==> config.mk <==
export PLATFORM = ihp-sg13g2
export DESIGN_NAME = clkdiv_seq_ctrl_flat
export DESIGN_NICKNAME = d
export VERILOG_FILES = /design/src/rtl/clkdiv_seq_ctrl_pkg.sv /design/src/rtl/clkdiv_seq_ctrl_if.sv /design/src/rtl/clkdiv_seq_ctrl_sync_2ff.sv /design/src/rtl/clkdiv_seq_ctrl.sv /design/src/flat_wrapper.sv
export SDC_FILE = /design/constraint.sdc
export NUM_CORES = 1
export LEC_CHECK = 0
export BUFFER_PORTS_ARGS = -buffer_cell sg13g2_buf_4
export CELL_PAD_IN_SITES_DETAIL_PLACEMENT = 1
export CELL_PAD_IN_SITES_GLOBAL_PLACEMENT = 1
export CORE_ASPECT_RATIO = 0.7
export CORE_MARGIN = 20
export CORE_UTILIZATION = 40
export CTS_CLUSTER_SIZE = 5
export DETAILED_ROUTE_END_ITERATION = 8
export GPL_ROUTABILITY_DRIVEN = 0
export PLACE_DENSITY = 0.73
export RECOVER_POWER = 100
export SYNTH_ARGS = -nofsm -noshare
export SYNTH_HDL_FRONTEND = slang
export SYNTH_HIERARCHICAL = 1
export SYNTH_SLANG_ARGS = --single-unit
==> constraint.sdc <==
create_clock -name clk -period 1.79 [get_ports clk]
set_input_delay 0.4475 -clock clk [delete_from_list [all_inputs] [get_ports clk]]
set_output_delay 0.4475 -clock clk [all_outputs]
set_load 0.03 [all_outputs]
==> src/rtl/clkdiv_seq_ctrl_pkg.sv <==
// clkdiv_ctrl_pkg: sequencer states, default timing and width helpers for the CLKDIV sequencer.
package clkdiv_ctrl_pkg;
    typedef enum logic [2:0] {
        IDLE, WAIT_LOCK, HOLD_RST, SETTLE, READY, CALIB_PULSE, CALIB_GAP, FAIL
    } state_e;
    typedef struct packed {
        logic resetn;
        logic calib;
        logic ready;
        logic busy;
        logic fail;
    } outs_t;
    localparam int LOCK_FILT_DEF       = 8;
    localparam int RST_HOLD_CYC_DEF    = 16;
    localparam int SETTLE_CYC_DEF      = 64;
    localparam int CALIB_PULSE_CYC_DEF = 2;
    localparam int CALIB_GAP_CYC_DEF   = 8;
    localparam int MAX_CALIB_DEF       = 4;
    function automatic int cnt_width(input int n);
        return (n < 1) ? 1 : $clog2(n + 1);
    endfunction
    function automatic int max2(input int a, input int b);
        return (a > b) ? a : b;
    endfunction
endpackage

==> src/rtl/clkdiv_seq_ctrl_if.sv <==
// clkdiv_seq_ctrl_if: control/status bundle between the CLKDIV sequencer and its environment.
interface clkdiv_seq_ctrl_if
    import clkdiv_ctrl_pkg::*;
#(
    parameter int CNT_W = cnt_width(MAX_CALIB_DEF)
);
    logic             enable_i;
    logic             pll_lock_i;
    logic             calib_req_i;
    logic             align_ok_i;
    logic             clkdiv_resetn_o;
    logic             clkdiv_calib_o;
    logic             ready_o;
    logic             busy_o;
    logic [CNT_W-1:0] calib_cnt_o;
    logic             fail_o;
    modport master (
        output enable_i, pll_lock_i, calib_req_i, align_ok_i,
        input  clkdiv_resetn_o, clkdiv_calib_o, ready_o, busy_o, calib_cnt_o, fail_o
    );
    modport slave (
        input  enable_i, pll_lock_i, calib_req_i, align_ok_i,
        output clkdiv_resetn_o, clkdiv_calib_o, ready_o, busy_o, calib_cnt_o, fail_o
    );
endinterface

==> src/rtl/clkdiv_seq_ctrl_sync_2ff.sv <==
// sync_2ff: two-flop synchronizer for a single asynchronous level.
module sync_2ff (
    input  logic clk,
    input  logic rst,
    input  logic d_i,
    output logic q_o
);
    logic [1:0] sync_q;
    always_ff @(posedge clk or posedge rst)
        if (rst) sync_q <= '0;
        else sync_q <= {sync_q[0], d_i};
    assign q_o = sync_q[1];
endmodule

==> src/rtl/clkdiv_seq_ctrl.sv <==
// clkdiv_seq_ctrl: bring-up and CALIB sequencer for a Gowin CLKDIV macro.
// Holds the divider in reset until PLL lock is filtered, lets it settle, then serves phase-rotation requests.
module clkdiv_seq_ctrl
    import clkdiv_ctrl_pkg::*;
#(
    parameter int LOCK_FILT       = LOCK_FILT_DEF,
    parameter int RST_HOLD_CYC    = RST_HOLD_CYC_DEF,
    parameter int SETTLE_CYC      = SETTLE_CYC_DEF,
    parameter int CALIB_PULSE_CYC = CALIB_PULSE_CYC_DEF,
    parameter int CALIB_GAP_CYC   = CALIB_GAP_CYC_DEF,
    parameter int MAX_CALIB       = MAX_CALIB_DEF
) (
    input logic              clk,
    input logic              rst,
    clkdiv_seq_ctrl_if.slave ctl
);
    localparam int LW = cnt_width(LOCK_FILT);
    localparam int TW = cnt_width(max2(max2(RST_HOLD_CYC, SETTLE_CYC), max2(CALIB_PULSE_CYC, CALIB_GAP_CYC)));
    localparam int CW = cnt_width(MAX_CALIB);
    localparam logic [TW-1:0] HOLD_LD   = TW'(RST_HOLD_CYC - 1);
    localparam logic [TW-1:0] SETTLE_LD = TW'(SETTLE_CYC - 1);
    localparam logic [TW-1:0] PULSE_LD  = TW'(CALIB_PULSE_CYC - 1);
    localparam logic [TW-1:0] GAP_LD    = TW'(CALIB_GAP_CYC - 1);

    state_e        state_q, state_d;
    logic [LW-1:0] filt_q, filt_d;
    logic [TW-1:0] tmr_q, tmr_d;
    logic [CW-1:0] cnt_q, cnt_d, cnt_eff;
    outs_t         outs_q, outs_d;
    logic          lock_s, lock_ok, tmr_done, lock_lost;

    sync_2ff u_sync (
        .clk (clk),
        .rst (rst),
        .d_i (ctl.pll_lock_i),
        .q_o (lock_s)
    );

    assign lock_ok   = filt_q == LW'(LOCK_FILT);
    assign filt_d    = !lock_s ? '0 : lock_ok ? filt_q : filt_q + LW'(1);
    assign tmr_done  = tmr_q == '0;
    assign lock_lost = !lock_s && (state_q inside {HOLD_RST, SETTLE, READY, CALIB_PULSE, CALIB_GAP, FAIL});
    // a simultaneous align_ok clears the attempt count before the request is judged
    assign cnt_eff   = ctl.align_ok_i ? '0 : cnt_q;

    always_comb begin
        state_d = state_q;
        tmr_d   = tmr_done ? tmr_q : tmr_q - TW'(1);
        cnt_d   = cnt_q;
        case (state_q)
            IDLE:        state_d = WAIT_LOCK;
            WAIT_LOCK:   if (lock_ok) begin
                             state_d = HOLD_RST;
                             tmr_d   = HOLD_LD;
                         end
            HOLD_RST:    if (tmr_done) begin
                             state_d = SETTLE;
                             tmr_d   = SETTLE_LD;
                         end
            SETTLE:      if (tmr_done) state_d = READY;
            READY: begin
                cnt_d = cnt_eff;
                if (ctl.calib_req_i && cnt_eff < CW'(MAX_CALIB)) begin
                    cnt_d   = cnt_eff + CW'(1);
                    state_d = CALIB_PULSE;
                    tmr_d   = PULSE_LD;
                end else if (ctl.calib_req_i) begin
                    state_d = FAIL;
                end
            end
            CALIB_PULSE: if (tmr_done) begin
                             state_d = CALIB_GAP;
                             tmr_d   = GAP_LD;
                         end
            CALIB_GAP:   if (tmr_done) state_d = READY;
            default:     state_d = state_q;
        endcase
        // enable low outranks lock loss; both abort whatever is in flight
        if (!ctl.enable_i || lock_lost) begin
            state_d = ctl.enable_i ? WAIT_LOCK : IDLE;
            tmr_d   = '0;
            cnt_d   = '0;
        end
    end

    assign outs_d = '{
        resetn: state_d inside {SETTLE, READY, CALIB_PULSE, CALIB_GAP, FAIL},
        calib:  state_d == CALIB_PULSE,
        ready:  state_d == READY,
        busy:   state_d inside {CALIB_PULSE, CALIB_GAP},
        fail:   state_d == FAIL
    };

    always_ff @(posedge clk or posedge rst)
        if (rst) begin
            state_q <= IDLE;
            filt_q  <= '0;
            tmr_q   <= '0;
            cnt_q   <= '0;
            outs_q  <= '0;
        end else begin
            state_q <= state_d;
            filt_q  <= filt_d;
            tmr_q   <= tmr_d;
            cnt_q   <= cnt_d;
            outs_q  <= outs_d;
        end

    assign ctl.clkdiv_resetn_o = outs_q.resetn;
    assign ctl.clkdiv_calib_o  = outs_q.calib;
    assign ctl.ready_o         = outs_q.ready;
    assign ctl.busy_o          = outs_q.busy;
    assign ctl.fail_o          = outs_q.fail;
    assign ctl.calib_cnt_o     = cnt_q;
endmodule

==> src/flat_wrapper.sv <==
// flat-port wrapper written by rule: the top's interface ports become plain ports
module clkdiv_seq_ctrl_flat import clkdiv_ctrl_pkg::*;
#(
    parameter int LOCK_FILT       = LOCK_FILT_DEF,
    parameter int RST_HOLD_CYC    = RST_HOLD_CYC_DEF,
    parameter int SETTLE_CYC      = SETTLE_CYC_DEF,
    parameter int CALIB_PULSE_CYC = CALIB_PULSE_CYC_DEF,
    parameter int CALIB_GAP_CYC   = CALIB_GAP_CYC_DEF,
    parameter int MAX_CALIB       = MAX_CALIB_DEF
)
  (clk, rst, ctl_enable_i, ctl_pll_lock_i, ctl_calib_req_i, ctl_align_ok_i, ctl_clkdiv_resetn_o, ctl_clkdiv_calib_o, ctl_ready_o, ctl_busy_o, ctl_calib_cnt_o, ctl_fail_o);
  clkdiv_seq_ctrl_if ctl_i ();
  input logic clk;
  input logic rst;
  input wire logic [$bits(ctl_i.enable_i)-1:0] ctl_enable_i;
  input wire logic [$bits(ctl_i.pll_lock_i)-1:0] ctl_pll_lock_i;
  input wire logic [$bits(ctl_i.calib_req_i)-1:0] ctl_calib_req_i;
  input wire logic [$bits(ctl_i.align_ok_i)-1:0] ctl_align_ok_i;
  output wire logic [$bits(ctl_i.clkdiv_resetn_o)-1:0] ctl_clkdiv_resetn_o;
  output wire logic [$bits(ctl_i.clkdiv_calib_o)-1:0] ctl_clkdiv_calib_o;
  output wire logic [$bits(ctl_i.ready_o)-1:0] ctl_ready_o;
  output wire logic [$bits(ctl_i.busy_o)-1:0] ctl_busy_o;
  output wire logic [$bits(ctl_i.calib_cnt_o)-1:0] ctl_calib_cnt_o;
  output wire logic [$bits(ctl_i.fail_o)-1:0] ctl_fail_o;
  assign ctl_i.enable_i = ctl_enable_i;
  assign ctl_i.pll_lock_i = ctl_pll_lock_i;
  assign ctl_i.calib_req_i = ctl_calib_req_i;
  assign ctl_i.align_ok_i = ctl_align_ok_i;
  assign ctl_clkdiv_resetn_o = ctl_i.clkdiv_resetn_o;
  assign ctl_clkdiv_calib_o = ctl_i.clkdiv_calib_o;
  assign ctl_ready_o = ctl_i.ready_o;
  assign ctl_busy_o = ctl_i.busy_o;
  assign ctl_calib_cnt_o = ctl_i.calib_cnt_o;
  assign ctl_fail_o = ctl_i.fail_o;
  clkdiv_seq_ctrl #(.LOCK_FILT(LOCK_FILT), .RST_HOLD_CYC(RST_HOLD_CYC), .SETTLE_CYC(SETTLE_CYC), .CALIB_PULSE_CYC(CALIB_PULSE_CYC), .CALIB_GAP_CYC(CALIB_GAP_CYC), .MAX_CALIB(MAX_CALIB)) u_core (.clk(clk), .rst(rst), .ctl(ctl_i));
endmodule
After elaboration in Yosys (flattened, before gate mapping)
Index checks and enable logic that the tools add are counted.
- register bits after elaboration: 24
- bits of input ports: 6
- output and inout port bits: 8
- word-level logic and storage cells: 62
- add/sub/neg operators: 3
- reductions and logical operators: 12
- order comparisons: 1
- equality and inequality tests: 14
- mux-type cells: 22
- operator list (operator ; number):
    7-bit 2-to-1 mux ; 6
    3-bit 2-to-1 mux ; 11
    7-bit case mux with 4 select lines ; 1
    3-bit equality test, second input constant ; 8
    3-bit case mux with 6 select lines ; 1
    3-bit by 2-bit equality test with 1-bit output, second input constant ; 3
    4-bit 2-to-1 mux ; 2
    7-bit logical NOT ; 1
    7-bit by 1-bit subtractor with 7-bit output, second input constant ; 1
    6-bit nonzero test ; 1
    5-bit nonzero test ; 1
    4-bit by 1-bit adder with 4-bit output, second input constant ; 1
    4-bit equality test, second input constant ; 1
    2-bit nonzero test ; 2
    3-bit by 1-bit adder with 3-bit output, second input constant ; 1
    3-bit by 1-bit equality test with 1-bit output, second input constant ; 1
    3-bit logical NOT ; 1
    3-bit < comparator, second input constant ; 1
    1-bit logical AND ; 2
    1-bit logical NOT ; 2
    2-bit inequality test, second input constant ; 1
    2-bit OR reduction ; 1
    1-bit logical OR ; 1
    1-bit 2-to-1 mux ; 1

Logic depth before layout (Yosys ltp)
Gate-level depths: netlist of run 1.
- depth after elaboration: 8
- depth in mapped cells: 7
- mapped depth without buffers: 5

By module
Netlist of run 1, hierarchy kept.
- by module, submodules not included (module ; cells each ; area each (um^2) ; seq. area each (um^2) ; instances):
    clkdiv_seq_ctrl ; 135 ; 2208.1 ; 1077.8 ; 1
    sync_2ff ; 3 ; 105.2 ; 98.0 ; 1

Least setup slack after synthesis of run 1
Ideal clock, no wire load.
- path type: input to register
- start: input port ctl_calib_req_i
- end: register u_core.outs_q, in the netlist u_core/ctl.busy_o
- cell stages on the path: 6
- setup slack: 0.611 ns
- data required time: 1.668 ns
- buffers on the path: 1
- setup time: 0.122 ns
- data arrival time: 1.057 ns
- cell sequence: inv_1 > or4_1 > a22oi_1 > or3_1 > buf_4 > mux2_1
- RTL lines (item ; RTL line ; source):
    start, declared ; flat_wrapper.sv:17 ; input wire logic [$bits(ctl_i.calib_req_i)-1:0] ctl_calib_req_i;
    end signal, assigned ; clkdiv_seq_ctrl.sv:106 ; outs_q <= outs_d;
    end, declared ; clkdiv_seq_ctrl.sv:29 ; outs_t outs_q, outs_d;

==> results of run 1 <==
[flip-flops by register name (all words and copies together), names as in the netlist]
register / flops
u_core/ctl.clkdiv_calib_o: 1
u_core/ctl.ready_o: 1
u_core/filt_q: 4
u_core/ctl.fail_o: 1
u_core/ctl.clkdiv_resetn_o: 1
u_core/ctl.busy_o: 1
u_core/state_q: 3
u_core/u_sync/sync_q: 2
u_core/tmr_q: 7
u_core/ctl.calib_cnt_o: 3
[area by class of cell]
class | instances | area (um^2)
fillers | 375 | 2980
clock buffers | 5 | 72.6
inverters | 12 | 65.3
repair buffers | 20 | 181
multi-input cells | 98 | 1010
flip-flops and latches | 24 | 1180
[where the power goes]
group / switching, W / total [W] / internal (W)
combinational: 0.000170 / 0.000303 / 0.000133
sequential: 0.0000421 / 0.000851 / 0.000808
clock: 0.000108 / 0.000211 / 0.000103
total: 0.000321 / 0.00136 / 0.00104
[routing by layer]
metal,global-route usage,routed length [um],up-vias
Metal1,-,-,546
Metal2,0.118,2340,482
Metal3,0.0712,1770,2
Metal4,0,2,0
Metal5,0,0,-
[synthesized netlist by cell type]
| cell type | count |
|---|---|
| and3_1 | 2 |
| nor4_2 | 1 |
| nor2b_2 | 1 |
| inv_2 | 1 |
| and2_1 | 3 |
| nor4_1 | 2 |
| a22oi_1 | 1 |
| inv_1 | 11 |
| nand3b_1 | 1 |
| nor2_1 | 9 |
| dfrbpq_1 | 24 |
| xnor2_1 | 2 |
| buf_4 | 2 |
| o21ai_1 | 7 |
| a21oi_1 | 16 |
| or4_1 | 3 |
| nand3_1 | 5 |
| nand2b_1 | 6 |
| buf_1 | 1 |
| nand2_2 | 1 |
| or2_1 | 1 |
| nand2_1 | 4 |
| xor2_1 | 4 |
| buf_2 | 1 |
| and4_1 | 4 |
| or3_1 | 5 |
| nor2b_1 | 5 |
| nand4_1 | 5 |
| nor3_1 | 4 |
| a221oi_1 | 1 |
| a21o_1 | 3 |
| nor2_2 | 1 |
| mux2_1 | 1 |
[layout by cell type, fill, tap and decap left out, types with 2 or more instances in the layout]
| cell type | synthesis | final |
|---|---|---|
| or4_1 | 3 | 3 |
| dlygate4sd2_1 | 0 | 2 |
| nand4_1 | 5 | 5 |
| a21oi_1 | 16 | 16 |
| or3_1 | 5 | 5 |
| nor2_1 | 9 | 9 |
| buf_4 | 2 | 8 |
| xor2_1 | 4 | 4 |
| o21ai_1 | 7 | 7 |
| and3_1 | 2 | 2 |
| inv_1 | 11 | 12 |
| and4_1 | 4 | 4 |
| xnor2_1 | 2 | 2 |
| nor2b_1 | 5 | 5 |
| and2_1 | 3 | 3 |
| a21o_1 | 3 | 3 |
| dfrbpq_1 | 24 | 24 |
| nand2_1 | 4 | 4 |
| buf_1 | 1 | 15 |
| nor4_1 | 2 | 3 |
| nand2b_1 | 6 | 6 |
| nand3_1 | 5 | 5 |
| nor3_1 | 4 | 4 |
[worst max path at each step]
stage,endpoint,slack [ns],cells past startpoint
after global routing,u_core/ctl.fail_o$_DFF_PP0_,0.18,5
after floorplan,u_core/ctl.busy_o$_DFF_PP0_,0.61,6
after global placement,u_core/ctl.busy_o$_DFF_PP0_,0.47,6
final,u_core/ctl.fail_o$_DFF_PP0_,0.36,5
after CTS,u_core/ctl.ready_o$_DFF_PP0_,0.46,6
after detailed placement,u_core/ctl.busy_o$_DFF_PP0_,0.46,6
[metrics by stage]
stage / instances / worst slack (ns) / cell area, um^2 / hold slack, ns / util
CTS: 159 / 0.465 / 2580 / 0.205 / 0.470
global placement: 154 / 0.469 / 2510 / 0.190 / 0.457
floorplan: 138 / 0.611 / 2310 / 0.184 / -
finish: 159 / 0.358 / 2510 / 0.200 / 0.457
detailed placement: 154 / 0.457 / 2510 / 0.193 / 0.457
global route: 159 / 0.177 / 2510 / 0.208 / 0.457
[worst reg2reg max path: stages (launching register included)]
cell	delay (ns)
dfrbpq_1	0.22
nor4_1	0.40
nand4_1	0.25
a21o_1	0.18
a21oi_1	0.12
and3_1	0.14
[cell families after synthesis]
kind of cell	share of synthesized area
AND/OR/NAND/NOR	0.280
AO/OA/AOI/OAI	0.118
flip-flops	0.508
buffers and inverters	0.0486
XOR/XNOR	0.0376
multiplexers	0.00784
==> flow_summary_export.csv, run 1 <==
group,metric,value,unit
outcome,status,"finished, final reports clean",
pwr,power,0.00136,W
synthesis,yosysUniqueCellTypes,33,
worst_hold_path,min_path_type,"reg2reg",
grt,track_usage,0.0457,
synthesis,ys_warn_count,5,
sta,max_freq,0.698,GHz
sta,totalNegativeSetupSlack,0,ns
synthesis,netlist.top_cell.by_area,"dfrbpq_1",
worst_setup_path,worstSetupStartpoint,"u_core/tmr_q[1]$_DFF_PP0_",
grt,grt_max_degree,9,
pwr,power_per_cell_area,544,mW/mm^2
grt,antenna_found_initial,0,
cts,cts-htree-levels,2,
finish,diodes,0,
drt,via_per_inst,6.48,
synthesis,synth.top_cell.area_share,0.508,
pwr,leakagePower,183,nW
worst_hold_path,hold_end,"u_core/u_sync/sync_q[1]$_DFF_PP0_",
cts,postCtsSetupBuffers,0,
place,dp_hpwl,3.23,mm
cts,root_buffer,"buf_4",
drt,ant_nets,0,
worst_hold_path,min_from,"u_core/u_sync/sync_q[0]$_DFF_PP0_",
cts,clk_pin_slew_worst_paths,0.05,ns
flow_run,drv_cap,0,
sta,hold_viol,0,
worst_hold_path,worstHoldPathCells,0,
worst_setup_path,worstPathArrival,1.50,ns
worst_setup_path,critPathKind,"reg2reg",
die,start_util,0.422,
grt,grt-ovfl-total,0,
die,fp.coreArea,0.00549,mm^2
worst_setup_path,crit_chain,"nor4_1, nand4_1, a21o_1, a21oi_1, and3_1",
worst_setup_path,critical_path_required,1.86,ns
pwr,max-vdd-ir-drop,0.00331,V
cts,clk_path_buf_depth,2,
worst_setup_path,crit_slowest_cell,"nor4_1",
sta,finalSetupViolations,0,
worst_setup_path,r2r-start,"u_core/tmr_q[1]$_DFF_PP0_",
drt,drtIter0Drc,72,
sta,relSlewSlack,0.819,
synthesis,synth_nets,144,
sta,drv_slew,0,
sta,rsz0062_at_grt,"no",
finish,final_nets,167,
worst_setup_path,max_stage_delay,0.40,ns
synthesis,synthesis.area,0.00231,mm^2
worst_setup_path,path_delay_family,"simple AND/OR/NAND/NOR gates",
synthesis,yosys_register_bits,24,
synthesis,synth_cells,138,
die,dieWidth,131,um
sta,fin_skew,0.00486,ns
sta,tightest_slew,0.455,ns
drt,drc,0,
synthesis,synth_area_leaders,"dfrbpq_1, a21oi_1, nor2_1",
cts,hold_buffers,0,
die,io_pins,14,
sta,drv_fanout,0,
drt,avgRoutedWirePerCell,25.8,um
sta,finalCritPeriodShare,0.800,
drt,drt_first_pass_iters,3,
finish,drive_gt1_frac,0.0692,
cts,post_cts_resized,0,
worst_setup_path,cp_num_buf_inv,0,
worst_setup_path,worstReg2RegEnd,"u_core/ctl.fail_o$_DFF_PP0_",
worst_setup_path,rr_worst_depth,5,
worst_setup_path,critPathMaxFanout,5,
drt,vias,1030,
worst_setup_path,r2r_slack,0.36,ns
synthesis,avgSynthCellArea,16.8,um^2
die,dieArea,0.0136,mm^2
cts,cts_tree,"done",
sta,fin_crit,1.43,ns
place,portBuffers,13,
worst_setup_path,critical_path.startpoint_type,"flop",
cts,clock_sinks,24,
cts,clkLatencyLatePin,0.19,ns
drt,wirelength,4.11,mm
die,tapCellCount,0,
grt,grt_pass1_wl,7.02,mm
finish,area_growth,8.47,%
die,die_h,104,um
grt,grt_pass1_vias,1121,
die,num_rows,16,
worst_setup_path,crit_path_end_kind,"flop",
cts,numCtsBuffers,5,
synthesis,seq_area_frac_synth,0.508,
No activity file was read; power rests on OpenSTA's default activity.
==> inputs of run 2 (changes only) <==
--- a/config.mk
+++ b/config.mk
@@ -14,7 +14,7 @@
 export CTS_CLUSTER_SIZE = 5
 export DETAILED_ROUTE_END_ITERATION = 8
 export GPL_ROUTABILITY_DRIVEN = 0
-export PLACE_DENSITY = 0.73
+export PLACE_DENSITY = 0.76
 export RECOVER_POWER = 100
 export SYNTH_ARGS = -nofsm -noshare
 export SYNTH_HDL_FRONTEND = slang
==> constraint.sdc (replaced) <==
create_clock -name clk -period 1.3 [get_ports clk]
set_input_delay 0.325 -clock clk [delete_from_list [all_inputs] [get_ports clk]]
set_output_delay 0.325 -clock clk [all_outputs]
set_load 0.03 [all_outputs]
==> run 2 against run 1 <==
Routed wire length rose by 7.6%. Global-route usage increased by 0.12 points. Critical path depth unchanged. Power rose by 40%. Sequential share of layout area down 1.2 points. Cell count grew 3.1%. Clock skew is 0.0016 ns higher. Cell area grew 2.7%.
==> flow_summary_export.csv, run 2 (synthesis results as in run 1) <==
group,metric,value,unit
finish,finalInstanceArea,0.00258,mm^2
sta,drv_slew,0,
sta,tightest_slew,0.288,ns
outcome,status,"finished, final reports clean",
worst_setup_path,max_stage_delay,0.23,ns
worst_setup_path,rr_worst_depth,5,
drt,ant_nets,0,
worst_setup_path,critPathKind,"reg2reg",
pwr,leakagePower,175,nW
cts,clkLatencyLatePin,0.19,ns
finish,layout_common_cells,"dfrbpq_1, buf_1, a21oi_1",
cts,numCtsBuffers,5,
drt,drc,0,
die,fp.coreArea,0.00549,mm^2
place,dpl_cell_area,0.00253,mm^2
cts,root_buffer,"buf_4",
drt,wirelength,4.42,mm
die,num_rows,16,
grt,grt_pass1_vias,1112,
die,tapCellCount,0,
cts,hold_buffers,0,
worst_setup_path,cp_num_buf_inv,0,
place,dp.cells,157,
cts,clock_sinks,24,
finish,final_nets,172,
sta,max_freq,0.811,GHz
finish,final_common_cell,"dfrbpq_1",
drt,vias,1058,
worst_setup_path,crit_path_end,"u_core/ctl.busy_o$_DFF_PP0_",
die,dieArea,0.0136,mm^2
finish,drive_gt1_frac,0.0976,
die,io_pins,14,
sta,finalSetupViolations,0,
place,portBuffers,13,
drt,via_per_inst,6.45,
cts,clk_pin_slew_worst_paths,0.05,ns
drt,drt_first_pass_iters,4,
worst_setup_path,path_delay_family,"simple AND/OR/NAND/NOR gates",
grt,antenna_found_initial,0,
worst_setup_path,r2r_slack,0.07,ns
finish,final_cells,164,
grt,grt_pass1_wl,7.16,mm
worst_setup_path,r2r-start,"u_core/tmr_q[1]$_DFF_PP0_",
drt,avgRoutedWirePerCell,26.9,um
sta,fin_skew,0.00649,ns
sta,hold_viol,0,
cts,cts-htree-levels,2,
finish,top_regs,"u_core/tmr_q: 7 flops, u_core/filt_q: 4 flops",
worst_hold_path,min_path_type,"reg2reg",
finish,diodes,0,
worst_setup_path,worstSetupStartpoint,"u_core/tmr_q[1]$_DFF_PP0_",
grt,grt_max_degree,9,
worst_setup_path,worstPathArrival,1.31,ns
die,dieWidth,131,um
pwr,max-vdd-ir-drop,0.00396,V
worst_setup_path,crit_path_end_kind,"flop",
drt,drtIter0Drc,79,
grt,grt-ovfl-total,0,
die,start_util,0.422,
worst_setup_path,critical_path.startpoint_type,"flop",
finish,regMostFlops,"u_core/tmr_q",
finish,final_util,0.470,
finish,largest_reg_flops,7,
sta,fin_crit,1.23,ns
worst_setup_path,cp.depth,5,
pwr,power_per_cell_area,744,mW/mm^2
worst_setup_path,worstReg2RegEnd,"u_core/ctl.busy_o$_DFF_PP0_",
grt,track_usage,0.0469,
sta,relSlewSlack,0.885,
cts,clk_path_buf_depth,2,
sta,totalNegativeSetupSlack,0,ns
flow_run,drv_cap,0,
worst_setup_path,critPathMaxFanout,6,
cts,cts_tree,"done",
die,die_h,104,um
sta,drv_fanout,0,
worst_setup_path,crit_slowest_cell,"dfrbpq_1",
worst_setup_path,critical_path_required,1.37,ns
finish,area_growth,11.4,%
worst_setup_path,crit_chain,"nor4_2, nand2_2, a21o_1, or3_1, mux2_1",
sta,finalCritPeriodShare,0.948,
place,dp_hpwl,3.50,mm
## run 2: per-layer routing
metal / part of all wire / track usage / wire (um)
Metal4: 0.0041 / 0 / 18
Metal5: 0 / 0 / 0
Metal2: 0.58 / 0.128 / 2580
Metal3: 0.41 / 0.0679 / 1820
## run 2: area by class of cell
cell class	instances	area [um^2]
multi-input cells	98	1040
repair buffers	25	220
fillers	389	2910
clock buffers	5	72.6
inverters	12	65.3
flip-flops and latches	24	1180
## run 2: worst min-delay path by stage
stage	start	end	slack (ns)	cells past startpoint
floorplan	u_core/u_sync/sync_q[0]$_DFF_PP0_	u_core/u_sync/sync_q[1]$_DFF_PP0_	0.18	0
global placement	u_core/u_sync/sync_q[0]$_DFF_PP0_	u_core/u_sync/sync_q[1]$_DFF_PP0_	0.19	0
detailed placement	u_core/u_sync/sync_q[0]$_DFF_PP0_	u_core/u_sync/sync_q[1]$_DFF_PP0_	0.19	0
CTS	u_core/u_sync/sync_q[0]$_DFF_PP0_	u_core/u_sync/sync_q[1]$_DFF_PP0_	0.20	0
global route	u_core/u_sync/sync_q[0]$_DFF_PP0_	u_core/u_sync/sync_q[1]$_DFF_PP0_	0.21	0
finish	u_core/u_sync/sync_q[0]$_DFF_PP0_	u_core/u_sync/sync_q[1]$_DFF_PP0_	0.20	0
## run 2: per-stage QoR
| step | hold slack (ns) | setup slack (ns) | total power, W |
|---|---|---|---|
| finish | 0.202 | 0.0675 | 0.00192 |
| global route | 0.210 | -0.00464 | 0.00200 |
| CTS | 0.204 | 0.0675 | 0.00191 |
| detailed placement | 0.191 | 0.0867 | 0.00162 |
| global placement | 0.191 | 0.108 | 0.00160 |
| floorplan | 0.184 | 0.216 | 0.00150 |
## run 2: repair_timing
action,in CTS,in global routing
setup buffers,0,2
gates resized for setup,0,3
setup endpoints to repair,0,4
## run 2: where the power goes
| part | internal (W) | switching (W) |
|---|---|---|
| Combinational | 0.000198 | 0.000243 |
| Clock | 0.000142 | 0.000150 |
| Sequential | 0.00111 | 0.0000700 |
==> inputs of run 3 (changes only) <==
--- a/config.mk
+++ b/config.mk
@@ -10,11 +10,12 @@
 export CELL_PAD_IN_SITES_GLOBAL_PLACEMENT = 1
 export CORE_ASPECT_RATIO = 0.7
 export CORE_MARGIN = 20
-export CORE_UTILIZATION = 40
+export CORE_UTILIZATION = 42
 export CTS_CLUSTER_SIZE = 5
 export DETAILED_ROUTE_END_ITERATION = 8
 export GPL_ROUTABILITY_DRIVEN = 0
-export PLACE_DENSITY = 0.76
+export HOLD_SLACK_MARGIN = 0.08
+export PLACE_DENSITY = 0.79
 export RECOVER_POWER = 100
 export SYNTH_ARGS = -nofsm -noshare
 export SYNTH_HDL_FRONTEND = slang
==> run 3 against run 2 <==
Non-clock buffer count is 3 lower. Maximum frequency is 0.57% higher. Global-route usage up 0.47 points. Sequential power about the same. Utilization increased by 3.8 points. Critical path type unchanged.
==> flow_summary_export.csv, run 3 (synthesis results as in run 1) <==
group,metric,value,unit
cts,clkLatencyLatePin,0.19,ns
grt,antenna_found_initial,0,
grt,grt-ovfl-total,0,
outcome,status,"finished, final reports clean",
finish,final_util,0.507,
die,tapCellCount,0,
sta,finalSetupViolations,0,
cts,cts-htree-levels,2,
worst_hold_path,min_path_type,"reg2reg",
sta,drv_slew,0,
flow_run,drv_cap,0,
worst_setup_path,critical_path_required,1.37,ns
worst_setup_path,max_stage_delay,0.23,ns
finish,fillCellCount,356,
die,dieWidth,129,um
sta,finalCritPeriodShare,0.943,
cts,hold_buffers,0,
finish,multiInputGateArea,0.00103,mm^2
drt,drtIter0Drc,100,
finish,regMostFlops,"u_core/tmr_q",
pwr,pwr-share-comb,0.224,
drt,via_per_inst,6.96,
pwr,leakagePower,148,nW
finish,top_regs,"u_core/tmr_q: 7 flops, u_core/filt_q: 4 flops",
pwr,switching_share,0.235,
drt,drt_first_pass_iters,4,
worst_setup_path,critical_path.startpoint_type,"flop",
pwr,internal_power,0.00145,W
finish,layout_common_cells,"dfrbpq_1, buf_1, a21oi_1",
place,dp_hpwl,3.64,mm
pwr,p_switching,0.000446,W
sta,hold_viol,0,
finish,final_nets,169,
drt,avgRoutedWirePerCell,28.8,um
drt,wirelength,4.63,mm
worst_setup_path,crit_slowest_cell,"dfrbpq_1",
place,portBuffers,13,
cts,root_buffer,"buf_4",
grt,grt_pass1_wl,7.49,mm
sta,max_freq,0.816,GHz
drt,wl_metal4,201,um
sta,rsz0062_at_grt,"yes",
drt,top_layer,"Metal4",
worst_setup_path,crit_chain,"nor3_1, nand2_2, a21oi_1, and4_1, nor2b_1",
sta,tightest_slew,0.230,ns
grt,grt_max_degree,9,
die,start_util,0.462,
pwr,pwr-share-clk,0.153,
worst_setup_path,crit_path_end_kind,"flop",
sta,relSlewSlack,0.908,
worst_setup_path,critPathMaxFanout,5,
sta,drv_fanout,0,
die,fp.coreArea,0.00501,mm^2
die,num_rows,15,
sta,fin_skew,0.00570,ns
die,die_h,102,um
finish,drive_gt1_frac,0.0807,
cts,numCtsBuffers,5,
cts,cts_tree,"done",
finish,final_common_cell,"dfrbpq_1",
worst_setup_path,critPathKind,"reg2reg",
drt,wl_metal3,1.90,mm
pwr,power_per_cell_area,746,mW/mm^2
finish,diodes,0,
die,io_pins,14,
pwr,pwr-share-seq,0.623,
sta,fin_crit,1.23,ns
drt,vias,1120,
drt,metal2_length,2.53,mm
drt,ant_nets,0,
cts,clock_sinks,24,
cts,clk_path_buf_depth,2,
sta,totalNegativeSetupSlack,0,ns
cts,clk_pin_slew_worst_paths,0.05,ns
finish,area_growth,9.80,%
worst_setup_path,worstPathArrival,1.29,ns
finish,largest_reg_flops,7,
finish,regArea,0.00118,mm^2
die,dieArea,0.0131,mm^2
pwr,max-vdd-ir-drop,0.0100,V
drt,drc,0,
grt,track_usage,0.0516,
grt,grt_pass1_vias,1133,
[run 3: cell types whose count changed in the layout (fill, tap and decap cells not counted), sizes merged]
cell	before	now
buf	28	25
[run 3: power groups by stage]
stage	Sequential, W	Clock, W	Combinational [W]
global placement	0.00118	0	0.000409
detailed placement	0.00119	0	0.000426
floorplan	0.00118	0	0.000323
finish	0.00118	0.000290	0.000424
global route	0.00119	0.000325	0.000473
CTS	0.00118	0.000301	0.000431
[run 3: layout make-up]
cell class / count / share of cell area
clock buffer: 5 / 0.0286
sequential: 24 / 0.463
inverter: 12 / 0.0257
timing repair buffer: 22 / 0.0771
multi-input combinational: 98 / 0.406
[run 3: per-stage QoR]
stage	cell area, um^2	std cells	hold slack (ns)	power [W]	worst slack, ns
after floorplan	2310	138	0.184	0.00150	0.216
after global placement	2530	156	0.188	0.00159	0.105
after detailed placement	2530	156	0.189	0.00162	0.0806
after CTS	2600	161	0.200	0.00191	0.0909
after global routing	2540	161	0.204	0.00198	-0.0107
final	2540	161	0.198	0.00189	0.0745
[run 3: routing by layer]
| layer | track usage | up-vias |
|---|---|---|
| Metal3 | 0.0723 | 32 |
| Metal4 | 0 | 0 |
| Metal5 | 0 | - |
| Metal2 | 0.141 | 533 |
| Metal1 | - | 555 |
[run 3: path summary, 6_finish.rpt]
check                                             startpoint                                    end  slack, ns  cells past startpoint
setup reg to reg                   u_core/tmr_q[4]$_DFF_PP0_           u_core/ctl.ready_o$_DFF_PP0_       0.07                      5
max in group asynchronous                                rst  u_core/ctl.calib_cnt_o[0]$_DFFE_PP0P_       0.36                      3
hold reg to reg            u_core/u_sync/sync_q[0]$_DFF_PP0_      u_core/u_sync/sync_q[1]$_DFF_PP0_       0.20                      0
hold / removal             u_core/u_sync/sync_q[0]$_DFF_PP0_      u_core/u_sync/sync_q[1]$_DFF_PP0_       0.20                      0
min in group asynchronous                                rst      u_core/u_sync/sync_q[0]$_DFF_PP0_       0.51                      2
setup / recovery                   u_core/tmr_q[4]$_DFF_PP0_           u_core/ctl.ready_o$_DFF_PP0_       0.07                      5
[run 3: repair_timing]
item                                    4_1_cts  5_1_grt
setup buffers                                 0        0
endpoints found under the setup margin        0        2
resized for setup                             0        1
[run 3: worst max-delay path: cells and delay by family (launching register included)]
| kind | cells | cell delay (ns) |
|---|---|---|
| AOI/OAI and AO/OA | 1 | 0.21 |
| DFF | 1 | 0.23 |
| and+or+nand+nor | 4 | 0.66 |
